## config.mk

```make
export PLATFORM = asap7
export DESIGN_NAME = uart_tx
export DESIGN_NICKNAME = d
export VERILOG_FILES = /design/src/rtl/uart_pkg.sv /design/src/rtl/uart_tx_fifo.sv /design/src/rtl/uart_tx.sv
export SDC_FILE = /design/constraint.sdc
export NUM_CORES = 1
export LEC_CHECK = 0
export BUFFER_PORTS_ARGS = -buffer_cell BUFx2_ASAP7_75t_R
export CAP_MARGIN = 15
export CORE_ASPECT_RATIO = 1.75
export CORE_MARGIN = 1
export CORE_UTILIZATION = 40
export CORNER = WC
export CTS_CLUSTER_DIAMETER = 20
export DETAILED_ROUTE_END_ITERATION = 7
export PLACE_DENSITY = 0.6
export SYNTH_ARGS = -nofsm -noshare
export SYNTH_HDL_FRONTEND = slang
export SYNTH_SLANG_ARGS = --single-unit
```

## constraint.sdc

```tcl
# times in ps, capacitances in fF
create_clock -name clk -period 410 [get_ports clk]
set_input_delay 20.5 -clock clk [delete_from_list [all_inputs] [get_ports clk]]
set_output_delay 20.5 -clock clk [all_outputs]
set_load 1 [all_outputs]
```

## src/rtl/uart_pkg.sv

```systemverilog
// -----------------------------------------------------------------------------
// uart_pkg
// Shared UART definitions used by the transmitter (and the matching receiver):
// frame size, default oversample ratio, FSM state encodings and a small helper
// for sizing the stop-bit period.
// -----------------------------------------------------------------------------
package uart_pkg;

  localparam int DATA_BITS          = 8;
  localparam int OVERSAMPLE_DEFAULT = 16;

  typedef enum logic [1:0] {
    ST_IDLE  = 2'd0,
    ST_START = 2'd1,
    ST_DATA  = 2'd2,
    ST_STOP  = 2'd3
  } uart_state_e;

  // Number of baud ticks the line is held high for the stop bit(s).
  function automatic int unsigned stop_ticks(input int unsigned oversample,
                                             input int unsigned stop_bits);
    return oversample * stop_bits;
  endfunction

endpackage

```

## src/rtl/uart_tx_fifo.sv

```systemverilog
// -----------------------------------------------------------------------------
// uart_tx_fifo
// Small synchronous FIFO buffering bytes between the host handshake and the
// transmit FSM. Full/empty come straight from the registered occupancy count,
// so they never depend combinationally on push/pop or the data.
// Ports:
//   clk, rst_n  clock, asynchronous active-low reset
//   push        write wdata (ignored while full)
//   pop         drop the head entry (ignored while empty)
//   wdata       byte to store
//   rdata       current head entry (valid while !empty)
//   full/empty  occupancy flags
//   count       number of stored entries (0..DEPTH)
// -----------------------------------------------------------------------------
module uart_tx_fifo
  import uart_pkg::*;
#(
  parameter int DEPTH = 4,
  parameter int WIDTH = DATA_BITS
) (
  input  logic                     clk,
  input  logic                     rst_n,
  input  logic                     push,
  input  logic                     pop,
  input  logic [WIDTH-1:0]         wdata,
  output logic [WIDTH-1:0]         rdata,
  output logic                     full,
  output logic                     empty,
  output logic [$clog2(DEPTH):0]   count
);

  localparam int PTR_W = $clog2(DEPTH);
  localparam int CNT_W = PTR_W + 1;
  localparam logic [CNT_W-1:0] FULL_COUNT = CNT_W'(DEPTH);

  logic [WIDTH-1:0] mem_q [DEPTH];
  logic [WIDTH-1:0] mem_d [DEPTH];
  logic [PTR_W-1:0] wr_ptr_q, wr_ptr_d;
  logic [PTR_W-1:0] rd_ptr_q, rd_ptr_d;
  logic [CNT_W-1:0] count_q, count_d;
  logic             push_ok;
  logic             pop_ok;

  assign full    = (count_q == FULL_COUNT);
  assign empty   = (count_q == {CNT_W{1'b0}});
  assign count   = count_q;
  assign rdata   = mem_q[rd_ptr_q];
  assign push_ok = push & ~full;
  assign pop_ok  = pop & ~empty;

  // Next-state for storage, pointers and occupancy; pointers wrap naturally
  // because DEPTH is a power of two.
  always_comb begin
    mem_d    = mem_q;
    wr_ptr_d = wr_ptr_q;
    rd_ptr_d = rd_ptr_q;
    count_d  = count_q;

    if (push_ok) begin
      mem_d[wr_ptr_q] = wdata;
      wr_ptr_d        = wr_ptr_q + PTR_W'(1);
    end else begin
      wr_ptr_d = wr_ptr_q;
    end

    if (pop_ok) begin
      rd_ptr_d = rd_ptr_q + PTR_W'(1);
    end else begin
      rd_ptr_d = rd_ptr_q;
    end

    // Simultaneous push and pop leaves the occupancy unchanged.
    case ({push_ok, pop_ok})
      2'b10:   count_d = count_q + CNT_W'(1);
      2'b01:   count_d = count_q - CNT_W'(1);
      default: count_d = count_q;
    endcase
  end

  // FIFO state registers.
  always_ff @(posedge clk or negedge rst_n) begin
    if (!rst_n) begin
      for (int i = 0; i < DEPTH; i++) begin
        mem_q[i] <= {WIDTH{1'b0}};
      end
      wr_ptr_q <= {PTR_W{1'b0}};
      rd_ptr_q <= {PTR_W{1'b0}};
      count_q  <= {CNT_W{1'b0}};
    end else begin
      mem_q    <= mem_d;
      wr_ptr_q <= wr_ptr_d;
      rd_ptr_q <= rd_ptr_d;
      count_q  <= count_d;
    end
  end

endmodule

```

## src/rtl/uart_tx.sv

```systemverilog
// -----------------------------------------------------------------------------
// uart_tx
// UART transmitter: 8 data bits, no parity, LSB first, STOP_BITS stop bits.
// Bytes arrive over a valid/ready handshake into uart_tx_fifo and are
// serialised by a START/DATA/STOP FSM paced by the shared oversample tick.
// Ports:
//   clk, rst_n     clock, asynchronous active-low reset
//   tx_tick        baud enable, OVERSAMPLE pulses per bit period
//   tx_data_in     byte to send
//   tx_data_valid  tx_data_in valid; accepted when tx_ready is high
//   tx_ready       FIFO has room (from registered occupancy)
//   uart_tx_out    serial line, idle high, driven directly from a flop
//   tx_busy        frame in progress or bytes still queued
// -----------------------------------------------------------------------------
module uart_tx
  import uart_pkg::*;
#(
  parameter int OVERSAMPLE = OVERSAMPLE_DEFAULT,
  parameter int FIFO_DEPTH = 4,
  parameter int STOP_BITS  = 1
) (
  input  logic                 clk,
  input  logic                 rst_n,
  input  logic                 tx_tick,
  input  logic [DATA_BITS-1:0] tx_data_in,
  input  logic                 tx_data_valid,
  output logic                 tx_ready,
  output logic                 uart_tx_out,
  output logic                 tx_busy
);

  // Sample counter must reach STOP_BITS*OVERSAMPLE-1 (at most 2*OVERSAMPLE-1).
  localparam int SCNT_W = $clog2(2 * OVERSAMPLE);
  localparam int BCNT_W = $clog2(DATA_BITS);
  localparam int FCNT_W = $clog2(FIFO_DEPTH) + 1;

  localparam logic [SCNT_W-1:0] BIT_LAST     = SCNT_W'(OVERSAMPLE - 1);
  localparam logic [SCNT_W-1:0] STOP_LAST    = SCNT_W'(stop_ticks(OVERSAMPLE, STOP_BITS) - 1);
  localparam logic [BCNT_W-1:0] BIT_IDX_LAST = BCNT_W'(DATA_BITS - 1);

  uart_state_e          state_q, state_d;
  logic [SCNT_W-1:0]    sample_cnt_q, sample_cnt_d;
  logic [BCNT_W-1:0]    bit_cnt_q, bit_cnt_d;
  logic [DATA_BITS-1:0] shift_q, shift_d;
  logic                 tx_out_q, tx_out_d;

  logic                 fifo_pop;
  logic [DATA_BITS-1:0] fifo_rdata;
  logic                 fifo_full;
  logic                 fifo_empty;
  logic [FCNT_W-1:0]    fifo_count;

  uart_tx_fifo #(
    .DEPTH (FIFO_DEPTH),
    .WIDTH (DATA_BITS)
  ) u_fifo (
    .clk   (clk),
    .rst_n (rst_n),
    .push  (tx_data_valid),
    .pop   (fifo_pop),
    .wdata (tx_data_in),
    .rdata (fifo_rdata),
    .full  (fifo_full),
    .empty (fifo_empty),
    .count (fifo_count)
  );

  // All outputs derive from flops only: no path from tx_data_valid/tx_tick.
  assign tx_ready    = ~fifo_full;
  assign uart_tx_out = tx_out_q;
  assign tx_busy     = (state_q != ST_IDLE) | (fifo_count != {FCNT_W{1'b0}});

  // Frame sequencing: decides next line level, counters, shifter and pops.
  always_comb begin
    state_d      = state_q;
    sample_cnt_d = sample_cnt_q;
    bit_cnt_d    = bit_cnt_q;
    shift_d      = shift_q;
    tx_out_d     = tx_out_q;
    fifo_pop     = 1'b0;

    case (state_q)
      ST_IDLE: begin
        tx_out_d = 1'b1;
        // Launching on a tick makes the start bit exactly OVERSAMPLE ticks.
        if (tx_tick && !fifo_empty) begin
          fifo_pop     = 1'b1;
          shift_d      = fifo_rdata;
          tx_out_d     = 1'b0;
          sample_cnt_d = {SCNT_W{1'b0}};
          state_d      = ST_START;
        end else begin
          state_d = ST_IDLE;
        end
      end

      ST_START: begin
        if (tx_tick) begin
          if (sample_cnt_q == BIT_LAST) begin
            tx_out_d     = shift_q[0];
            sample_cnt_d = {SCNT_W{1'b0}};
            bit_cnt_d    = {BCNT_W{1'b0}};
            state_d      = ST_DATA;
          end else begin
            sample_cnt_d = sample_cnt_q + SCNT_W'(1);
          end
        end else begin
          state_d = ST_START;
        end
      end

      ST_DATA: begin
        if (tx_tick) begin
          if (sample_cnt_q == BIT_LAST) begin
            sample_cnt_d = {SCNT_W{1'b0}};
            shift_d      = {1'b0, shift_q[DATA_BITS-1:1]};
            if (bit_cnt_q != BIT_IDX_LAST) begin
              // shift_q[1] becomes the new LSB after this shift.
              tx_out_d  = shift_q[1];
              bit_cnt_d = bit_cnt_q + BCNT_W'(1);
            end else begin
              tx_out_d = 1'b1;
              state_d  = ST_STOP;
            end
          end else begin
            sample_cnt_d = sample_cnt_q + SCNT_W'(1);
          end
        end else begin
          state_d = ST_DATA;
        end
      end

      ST_STOP: begin
        if (tx_tick) begin
          if (sample_cnt_q == STOP_LAST) begin
            sample_cnt_d = {SCNT_W{1'b0}};
            // Chain straight into the next start bit when data is waiting.
            if (!fifo_empty) begin
              fifo_pop = 1'b1;
              shift_d  = fifo_rdata;
              tx_out_d = 1'b0;
              state_d  = ST_START;
            end else begin
              tx_out_d = 1'b1;
              state_d  = ST_IDLE;
            end
          end else begin
            sample_cnt_d = sample_cnt_q + SCNT_W'(1);
          end
        end else begin
          state_d = ST_STOP;
        end
      end

      default: begin
        tx_out_d     = 1'b1;
        sample_cnt_d = {SCNT_W{1'b0}};
        bit_cnt_d    = {BCNT_W{1'b0}};
        state_d      = ST_IDLE;
      end
    endcase
  end

  // FSM, counter, shifter and serial-line registers.
  always_ff @(posedge clk or negedge rst_n) begin
    if (!rst_n) begin
      state_q      <= ST_IDLE;
      sample_cnt_q <= {SCNT_W{1'b0}};
      bit_cnt_q    <= {BCNT_W{1'b0}};
      shift_q      <= {DATA_BITS{1'b0}};
      tx_out_q     <= 1'b1;
    end else begin
      state_q      <= state_d;
      sample_cnt_q <= sample_cnt_d;
      bit_cnt_q    <= bit_cnt_d;
      shift_q      <= shift_d;
      tx_out_q     <= tx_out_d;
    end
  end

endmodule

```

==> flow_summary.toml, run 1 <==
[status]
status = "completed"

[floorplan]
die_x_um = 10.1
die-area_um2 = 164
start_util_pct = 40.8
io_pins = 15
fp-row-count = 52
core_region_area_um2 = 113
die_h_um = 16.2

[detailed_routing]
postRouteAntennaNets = 0
wl_um = 804
viasPerCell = 5.66
vias = 3035
wire_per_inst_um = 1.50
drc = 0
wl_m4_um = 28
drt-pass1-iter-count = 4
wl_m2_um = 308
drt_iter0_drc = 28
routed-wl-m3_um = 448

[logic_synthesis]
synth_xor_area_share_pct = 2.44
async_flop_share_pct = 100
synth-simple-area-share_pct = 21.8
ys_seq_area_share_pct = 47.8
syn_avg_cell_area_um2 = 0.144
netlist_area_um2 = 46.0
yosys_warnings = 1
synth_fa_ha_area_share_pct = 0
ys.flop_type = "DFFASRHQNx1"
synth_comb_area_leader = "simple AND/OR/NAND/NOR gates"
synth-compound-area-share_pct = 21.6
synth_seq_cells = 58
netlist-cell-type-count = 30
synth_cells = 320

[cts]
root_buffer = "BUFx4"
h-tree-depth = 3
cts_buffer_depth = 2
cts_tree = "done"
cts-buffers-inserted = 9
clock_sinks = 58
clock_latency_ps = 90
clk_pin_slew_ps = 30

[worst_setup_path]
crit_fanout = 4
crit_required_ps = 490
worst-setup-path-type = "reg2reg"
cp-end-kind = "register"
reg2reg_slack_ps = 2
startpoint_type = "register"
critical_path_arrival_ps = 488

[timing]
slew_viol_final = 0
setup_viol = 0
rsz0062_at_grt = "yes"
post-route-period-util_pct = 99.5
skew_ps = 6.29
worst_slew_pin_slew_ps = 165
fmaxAchievable_ghz = 2.45
holdWs_ps = 3.53
max-slew-margin-rel_pct = 48.3
period_minus_slack_ps = 408
hold_violations = 0

[layout]
area_delta_synth_final_pct = 22.9
nets = 439
drive_gt1_share_pct = 33.1
n_fill_cell = 624
n_antenna_cell = 0
final_cell_mix = "DFFASRHQNx1 (58), TIEHIx1 (58), BUFx2 (55), AO21x1 (40), NAND2x1 (34)"

[placement]
gp_congestion = 0.531
port_buffers = 14
hpwlAfterDp_um = 578

[power_and_ir_drop]
seqPwrFrac_pct = 37.9
pwr-share-comb_pct = 46.7
internal_power_uw = 468
swShare_pct = 34.4
vdd_ir_drop_max_v = 0.00267
power_density_nw_per_um2 = 12600
p_clk_share_pct = 15.4
p_leak_uw = 0.502
switchingPower_uw = 246
power.total_uw = 714

[grt]
grt_pass1_vias = 3069
grt_max_degree = 48
grt_use_total_pct = 6.61
grt_overflow = 0
grt_pass1_wl_um = 1390

[hold_path]
hold_path_class = "in2reg"

[job]
maxCapViolCount = 0
==> worst max-delay path, stage by stage (launching register included) <==
cell	delay [ps]
DFFASRHQNx1	95
OR4x2	84
OR3x1	61
OR4x1	62
OR3x1	44
OA211x2	53
==> power groups by stage <==
| stage | Clock [uW] | Combinational [uW] | Sequential [uW] |
|---|---|---|---|
| after floorplan | 0 | 292 | 266 |
| after global placement | 0 | 326 | 274 |
| after detailed placement | 0 | 329 | 274 |
| after CTS | 112 | 335 | 272 |
| after global routing | 116 | 354 | 276 |
| final | 110 | 334 | 271 |
==> through the flow <==
step | area, um^2 | util (%) | std cells | TNS, ps | setup WS (ps)
floorplan | 48.6 | - | 377 | -128 | -43.7
global placement | 52.9 | 46.8 | 497 | 0 | 7.41
detailed placement | 52.9 | 46.8 | 497 | -0.542 | -0.542
CTS | 56.5 | 50.0 | 535 | 0 | 1.35
global route | 56.6 | 50.1 | 536 | -10.1 | -10.1
finish | 56.6 | 50.1 | 536 | 0 | 2.22
==> final timing paths <==
path                       depth (start not counted)                            to                         from
setup / recovery                                   5      bit_cnt_q[1]$_DFFE_PN0P_  sample_cnt_q[1]$_DFFE_PN0P_
hold / removal                                     3   sample_cnt_q[0]$_DFFE_PN0P_                      tx_tick
setup reg to reg                                   5      bit_cnt_q[1]$_DFFE_PN0P_  sample_cnt_q[1]$_DFFE_PN0P_
hold reg to reg                                    1   sample_cnt_q[4]$_DFFE_PN0P_  sample_cnt_q[4]$_DFFE_PN0P_
max in group asynchronous                          5  u_fifo.mem_q[19]$_DFFE_PN0P_                        rst_n
min in group asynchronous                          5   u_fifo.count[1]$_DFFE_PN0P_                        rst_n
==> layer usage <==
| metal | share of wire [%] | track usage [%] |
|---|---|---|
| M7 | 0 | 0 |
| M6 | 0 | 0 |
| M5 | 2.4 | 2.21 |
| M4 | 3.5 | 1.77 |
| M3 | 56 | 14.7 |
| M2 | 38 | 13.2 |
==> synthesized netlist by cell type (all sizes together), types with 3 or more instances <==
library cell / instances / area share, %
DFFASRHQN: 58 / 48
AO21: 40 / 7.6
NAND2: 34 / 6.5
NOR2: 27 / 5.1
OA21: 26 / 5.8
INV: 25 / 2.4
BUF: 23 / 4.0
OAI21: 13 / 3.3
AND3: 12 / 2.3
OR2: 12 / 2.3
OA211: 10 / 2.5
OR3: 10 / 1.9
XNOR2: 7 / 2.4
AND2: 4 / 0.76
OR4: 3 / 0.73
==> what timing repair did <==
action	in CTS	in global routing
endpoints found under the hold margin	44	0
setup endpoints to repair	9	9
pin swaps	2	3
gates resized for setup	1	1
setup buffers	1	1
hold buffers	21	0
==> cell type report <==
class	count	area (um^2)	share of cell area, %
tie cells	58	2.54	4.48
clock buffers	13	1.68	2.96
flip-flops and latches	58	22.0	38.8
well taps	104	3.03	5.36
repair buffers	62	4.83	8.53
clock inverters	3	0.219	0.386
multi-input cells	213	21.2	37.5
inverters	25	1.09	1.93
==> flip-flops by register name, summed over array words and instances, names as in the netlist <==
name	cells
bit_cnt_q	3
sample_cnt_q	5
shift_q	8
state_q	2
u_fifo.count	3
u_fifo.mem_q	32
u_fifo.rd_ptr_q	2
u_fifo.wr_ptr_q	2
uart_tx_out	1
==> kinds of logic (layout without fill, tap and decap cells) <==
logic type             Yosys count  in the layout
flip-flops                      58             58
XOR/XNOR                         7              7
other                            1             58
buffers and inverters           48            103
AO/OA/AOI/OAI                   96             96
AND/OR/NAND/NOR                110            110
Power figures use the tool's default switching activity.
==> run 2: changes to the inputs <==
--- a/config.mk
+++ b/config.mk
@@ -5,7 +5,6 @@
 export SDC_FILE = /design/constraint.sdc
 export NUM_CORES = 1
 export LEC_CHECK = 0
-export BUFFER_PORTS_ARGS = -buffer_cell BUFx2_ASAP7_75t_R
 export CAP_MARGIN = 15
 export CORE_ASPECT_RATIO = 1.75
 export CORE_MARGIN = 1
@@ -13,7 +12,8 @@
 export CORNER = WC
 export CTS_CLUSTER_DIAMETER = 20
 export DETAILED_ROUTE_END_ITERATION = 7
-export PLACE_DENSITY = 0.6
+export DONT_BUFFER_PORTS = 1
+export PLACE_DENSITY = 0.59
 export SYNTH_ARGS = -nofsm -noshare
 export SYNTH_HDL_FRONTEND = slang
 export SYNTH_SLANG_ARGS = --single-unit
==> run 2 against run 1 <==
Core utilization increased by 0.66 points. Die area did not move. Critical path depth unchanged.
==> flow_summary.toml, run 2 (synthesis results as in run 1) <==
[status]
status = "completed"

[grt]
use_m4_pct = 1.54
m3_usage_pct = 15.0
grt_use_total_pct = 6.80
grt_overflow = 0
use_m2_pct = 14.1
grt_pass1_wl_um = 1430
grt_pass1_vias = 3097
grt_max_degree = 59
busiest_layer = "M3"

[timing]
fmaxAchievable_ghz = 2.47
skew_ps = 5.66
slew_viol_final = 0
holdWs_ps = 5.16
setup_tns_ps = 0
rsz0062_at_grt = "yes"
post-route-period-util_pct = 98.6
worst_slew_pin_slew_ps = 163
setup_viol = 0
fin_ws_ps = 5.89
period_minus_slack_ps = 404
max-slew-margin-rel_pct = 49.1
hold_violations = 0

[placement]
port_buffers = 0
dpl.cell_count = 486
placed_area_um2 = 52.1
gp_congestion = 0.543
hpwlAfterDp_um = 576
dp_slack_ps = 10.1

[worst_setup_path]
crit_required_ps = 488
startpoint_type = "register"
critical_path_arrival_ps = 482
critPathLaunch = "sample_cnt_q[3]$_DFFE_PN0P_"
r2r_start = "sample_cnt_q[3]$_DFFE_PN0P_"
worst-setup-path-type = "reg2reg"
crit_fanout = 4
cp-end-kind = "register"

[job]
maxCapViolCount = 0

[layout]
area_delta_synth_final_pct = 24.5
largest_reg_flops = 32
n_antenna_cell = 0
finalInstanceArea_um2 = 57.3
final_common_cell = "BUFx2"
reg_top3 = "u_fifo.mem_q (32), shift_q (8), sample_cnt_q (5)"
instances_no_fill = 544
top_register = "u_fifo.mem_q"
drive_gt1_share_pct = 34.3
final_cell_mix = "BUFx2 (66), DFFASRHQNx1 (58), TIEHIx1 (58), AO21x1 (40), NAND2x1 (34)"
nets = 448

[detailed_routing]
drc = 0
drt_iter0_drc = 56
viasPerCell = 5.69
wire_per_inst_um = 1.52
drt-pass1-iter-count = 3
wl_um = 829
vias = 3095
postRouteAntennaNets = 0

[cts]
root_buffer = "BUFx4"
cts_tree = "done"
h-tree-depth = 3
clock_latency_ps = 88
clock_sinks = 58
cts_buffer_depth = 2
clk_pin_slew_ps = 29
cts-buffers-inserted = 9

[floorplan]
core_region_area_um2 = 113
die_h_um = 16.2
fp-row-count = 52
io_pins = 15
die_x_um = 10.1
die-area_um2 = 164
start_util_pct = 40.8

[hold_path]
hp-start = "tx_tick"
hold_path_class = "in2reg"

[power_and_ir_drop]
vdd_ir_drop_max_v = 0.00240
power_density_nw_per_um2 = 12600
switchingPower_uw = 248
internal_power_uw = 475
seqPwrFrac_pct = 37.6
swShare_pct = 34.3
p_clk_share_pct = 14.1
p_leak_uw = 0.517
pwr-share-comb_pct = 48.3
[run 2: cell count changes in the layout (fill, tap and decap cells not counted), sizes merged]
cell / before / now
BUF: 75 / 85
INV: 28 / 26
[run 2: routing by layer]
layer  vias to the layer above  share of wire [%]  routed length (um)
M1                        1242                  -                   -
M2                        1749                 37                 303
M3                          84                 57                 469
M4                          20                4.6                  38
M5                           0                2.2                  18
M6                           0                  0                   0
M7                           -                  0                   0
[run 2: power by group through the flow]
stage | registers (uW) | clock network (uW) | logic [uW]
2_1_floorplan | 266 | 0 | 292
3_3_place_gp | 275 | 0 | 322
3_5_place_dp | 275 | 0 | 325
4_1_cts | 273 | 104 | 346
5_1_grt | 277 | 108 | 370
6_report | 272 | 102 | 350
[run 2: repair_timing]
item	CTS	global route
endpoints found under the hold margin	104	0
setup buffers	0	3
setup endpoints to repair	0	11
hold buffers	40	0
[run 2: cell type report]
| cell class | count | area (um^2) |
|---|---|---|
| timing repair buffer | 71 | 5.69 |
| fill | 615 | 55.6 |
| inverter | 25 | 1.09 |
| clock inverter | 1 | 0.0729 |
| tie | 58 | 2.54 |
| tap | 104 | 3.03 |
| multi-input combinational | 213 | 21.3 |
| sequential | 58 | 22.0 |
| clock buffer | 14 | 1.65 |
[run 2: metrics by stage]
step	utilization (%)	total power (uW)
after CTS	50.4	723
after floorplan	-	558
after global routing	50.8	755
after detailed placement	46.1	600
final	50.8	724
after global placement	46.1	597
[run 2: critical path, stage by stage (launching register included)]
cell         delay (ps)
DFFASRHQNx1         100
OR4x2                84
OR3x1                54
OR4x1                60
OR3x1                44
OA211x2              53
[run 2: path summary, 6_finish.rpt]
check / to / slack, ps / cells after the start
worst min-delay path: u_fifo.count[2]$_DFFE_PN0P_ / 5 / 3
worst max-delay path: bit_cnt_q[1]$_DFFE_PN0P_ / 6 / 5
worst max register to register: bit_cnt_q[1]$_DFFE_PN0P_ / 6 / 5
max in group asynchronous: uart_tx_out$_DFFE_PN1P_ / 327 / 4
min in group asynchronous: u_fifo.wr_ptr_q[0]$_DFFE_PN0P_ / 15 / 4
worst min register to register: sample_cnt_q[4]$_DFFE_PN0P_ / 87 / 1
==> run 3: changes to the inputs <==
--- a/config.mk
+++ b/config.mk
@@ -14,6 +14,7 @@
 export DETAILED_ROUTE_END_ITERATION = 7
 export DONT_BUFFER_PORTS = 1
 export PLACE_DENSITY = 0.59
+export SETUP_SLACK_MARGIN = 30.0
 export SYNTH_ARGS = -nofsm -noshare
 export SYNTH_HDL_FRONTEND = slang
 export SYNTH_SLANG_ARGS = --single-unit
==> run 3 against run 2 <==
Sequential share of layout area fell by 0.74 points. Hold slack got worse by 0.26 ps. First-iteration DRC count rose by 1.8%. Total power increased by 3.2%. Core utilization increased by 0.99 points. Critical path type unchanged. Largest power group unchanged.
==> flow_summary.toml, run 3 (synthesis results as in run 1) <==
[detailed_routing]
wl_um = 858
drt_iter0_drc = 57
viasPerCell = 5.75
wire_per_inst_um = 1.57
vias = 3133
drc = 0
drt-pass1-iter-count = 3
postRouteAntennaNets = 0

[timing]
setup_viol = 0
rsz0062_at_grt = "yes"
post-route-period-util_pct = 99.5
period_minus_slack_ps = 408
holdWs_ps = 4.90
max-slew-margin-rel_pct = 51.3
fmaxAchievable_ghz = 2.45
skew_ps = 5.22
hold_violations = 0
slew_viol_final = 0
setup_tns_ps = 0
worst_slew_pin_slew_ps = 156

[layout]
top_register = "u_fifo.mem_q"
final_cell_mix = "DFFASRHQNx1 (58), TIEHIx1 (58), BUFx2 (55), AO21x1 (39), NAND2x1 (32)"
area_delta_synth_final_pct = 27.0
drive_gt1_share_pct = 35.6
instances_no_fill = 545
n_fill_cell = 630
largest_reg_flops = 32
nets = 448
n_antenna_cell = 0
reg_top3 = "u_fifo.mem_q (32), shift_q (8), sample_cnt_q (5)"

[power_and_ir_drop]
vdd_ir_drop_max_v = 0.00280
power_density_nw_per_um2 = 12800
p_leak_uw = 0.546
power.total_uw = 747

[grt]
grt_pass1_vias = 3041
grt_use_total_pct = 6.73
grt_max_degree = 59
grt_overflow = 0
grt_pass1_wl_um = 1390

[cts]
h-tree-depth = 3
clock_sinks = 58
root_buffer = "BUFx4"
cts_buffer_depth = 2
cts-buffers-inserted = 9
clock_latency_ps = 88
cts_tree = "done"
clk_pin_slew_ps = 30

[status]
status = "completed"

[floorplan]
die-area_um2 = 164
core_region_area_um2 = 113
fp-row-count = 52
start_util_pct = 40.8
die_x_um = 10.1
io_pins = 15
die_h_um = 16.2

[worst_setup_path]
crit_fanout = 5
worst-setup-path-type = "reg2reg"
critical_path_arrival_ps = 488
crit_required_ps = 490
cp-end-kind = "register"
startpoint_type = "register"

[placement]
port_buffers = 0
dpl.cell_count = 484
hpwlAfterDp_um = 591
gp_congestion = 0.557

[hold_path]
hold_path_class = "in2reg"

[job]
maxCapViolCount = 0
-- run 3: changes by cell type in the layout (fill, tap and decap cells not counted), sizes merged --
cell  previous run  this run
BUF             85        87
INV             26        25
-- run 3: path summary, 6_finish.rpt --
kind                            cells after the start                     endpoint                        start  slack, ps
max in group asynchronous                           4      uart_tx_out$_DFFE_PN1P_                        rst_n        326
worst min register to register                      1     bit_cnt_q[2]$_DFFE_PN0P_     bit_cnt_q[2]$_DFFE_PN0P_         88
min in group asynchronous                           4       state_q[1]$_DFFE_PN0P_                        rst_n         16
worst min-delay path                                3  u_fifo.count[2]$_DFFE_PN0P_                      tx_tick          5
worst max register to register                      5     bit_cnt_q[1]$_DFFE_PN0P_  sample_cnt_q[2]$_DFFE_PN0P_          2
worst max-delay path                                5     bit_cnt_q[1]$_DFFE_PN0P_  sample_cnt_q[2]$_DFFE_PN0P_          2
-- run 3: cell type report --
type                    count  area (um^2)  area share (%)
clock buffers              16         2.00            3.42
inverters                  25         1.11            1.90
multi-input cells         213         21.6            37.0
flip-flops and latches     58         22.0            37.6
well taps                 104         3.03            5.19
tie cells                  58         2.54            4.34
repair buffers             71         6.20            10.6
-- run 3: power breakdown --
group | internal [uW] | switching [uW]
registers | 221 | 48.8
logic | 204 | 158
clock network | 69.4 | 44.9
total | 495 | 252
-- run 3: worst max-delay path, stage by stage, from the launching register on --
cell	delay [ps]
DFFASRHQNx1	96
OR4x2	88
OR3x1	54
OR4x1	63
OR3x1	44
OA211x2	53
-- run 3: layer usage --
metal | global-route usage, % | routed length (um) | up-vias
M7 | 0 | 0 | -
M6 | 0 | 0 | 0
M5 | 2.66 | 20 | 0
M4 | 1.92 | 41 | 19
M3 | 15.5 | 503 | 107
M2 | 12.4 | 293 | 1764
M1 | - | - | 1243
-- run 3: stage by stage --
| step | area (um^2) | utilization [%] | worst slack, ps |
|---|---|---|---|
| finish | 58.5 | 51.8 | 1.94 |
| global route | 58.5 | 51.8 | -4.38 |
| CTS | 57.6 | 51.0 | 1.88 |
| detailed placement | 52.4 | 46.4 | 3.16 |
| global placement | 52.4 | 46.4 | 6.64 |
| floorplan | 49.2 | - | -43.7 |
-- run 3: what timing repair did --
item / CTS / global route
pin swaps: 3 / 7
hold buffers: 32 / 1
endpoints found under the setup margin: 40 / 47
hold endpoints to repair: 101 / 3
setup buffers: 7 / 4
cloned: 0 / 1
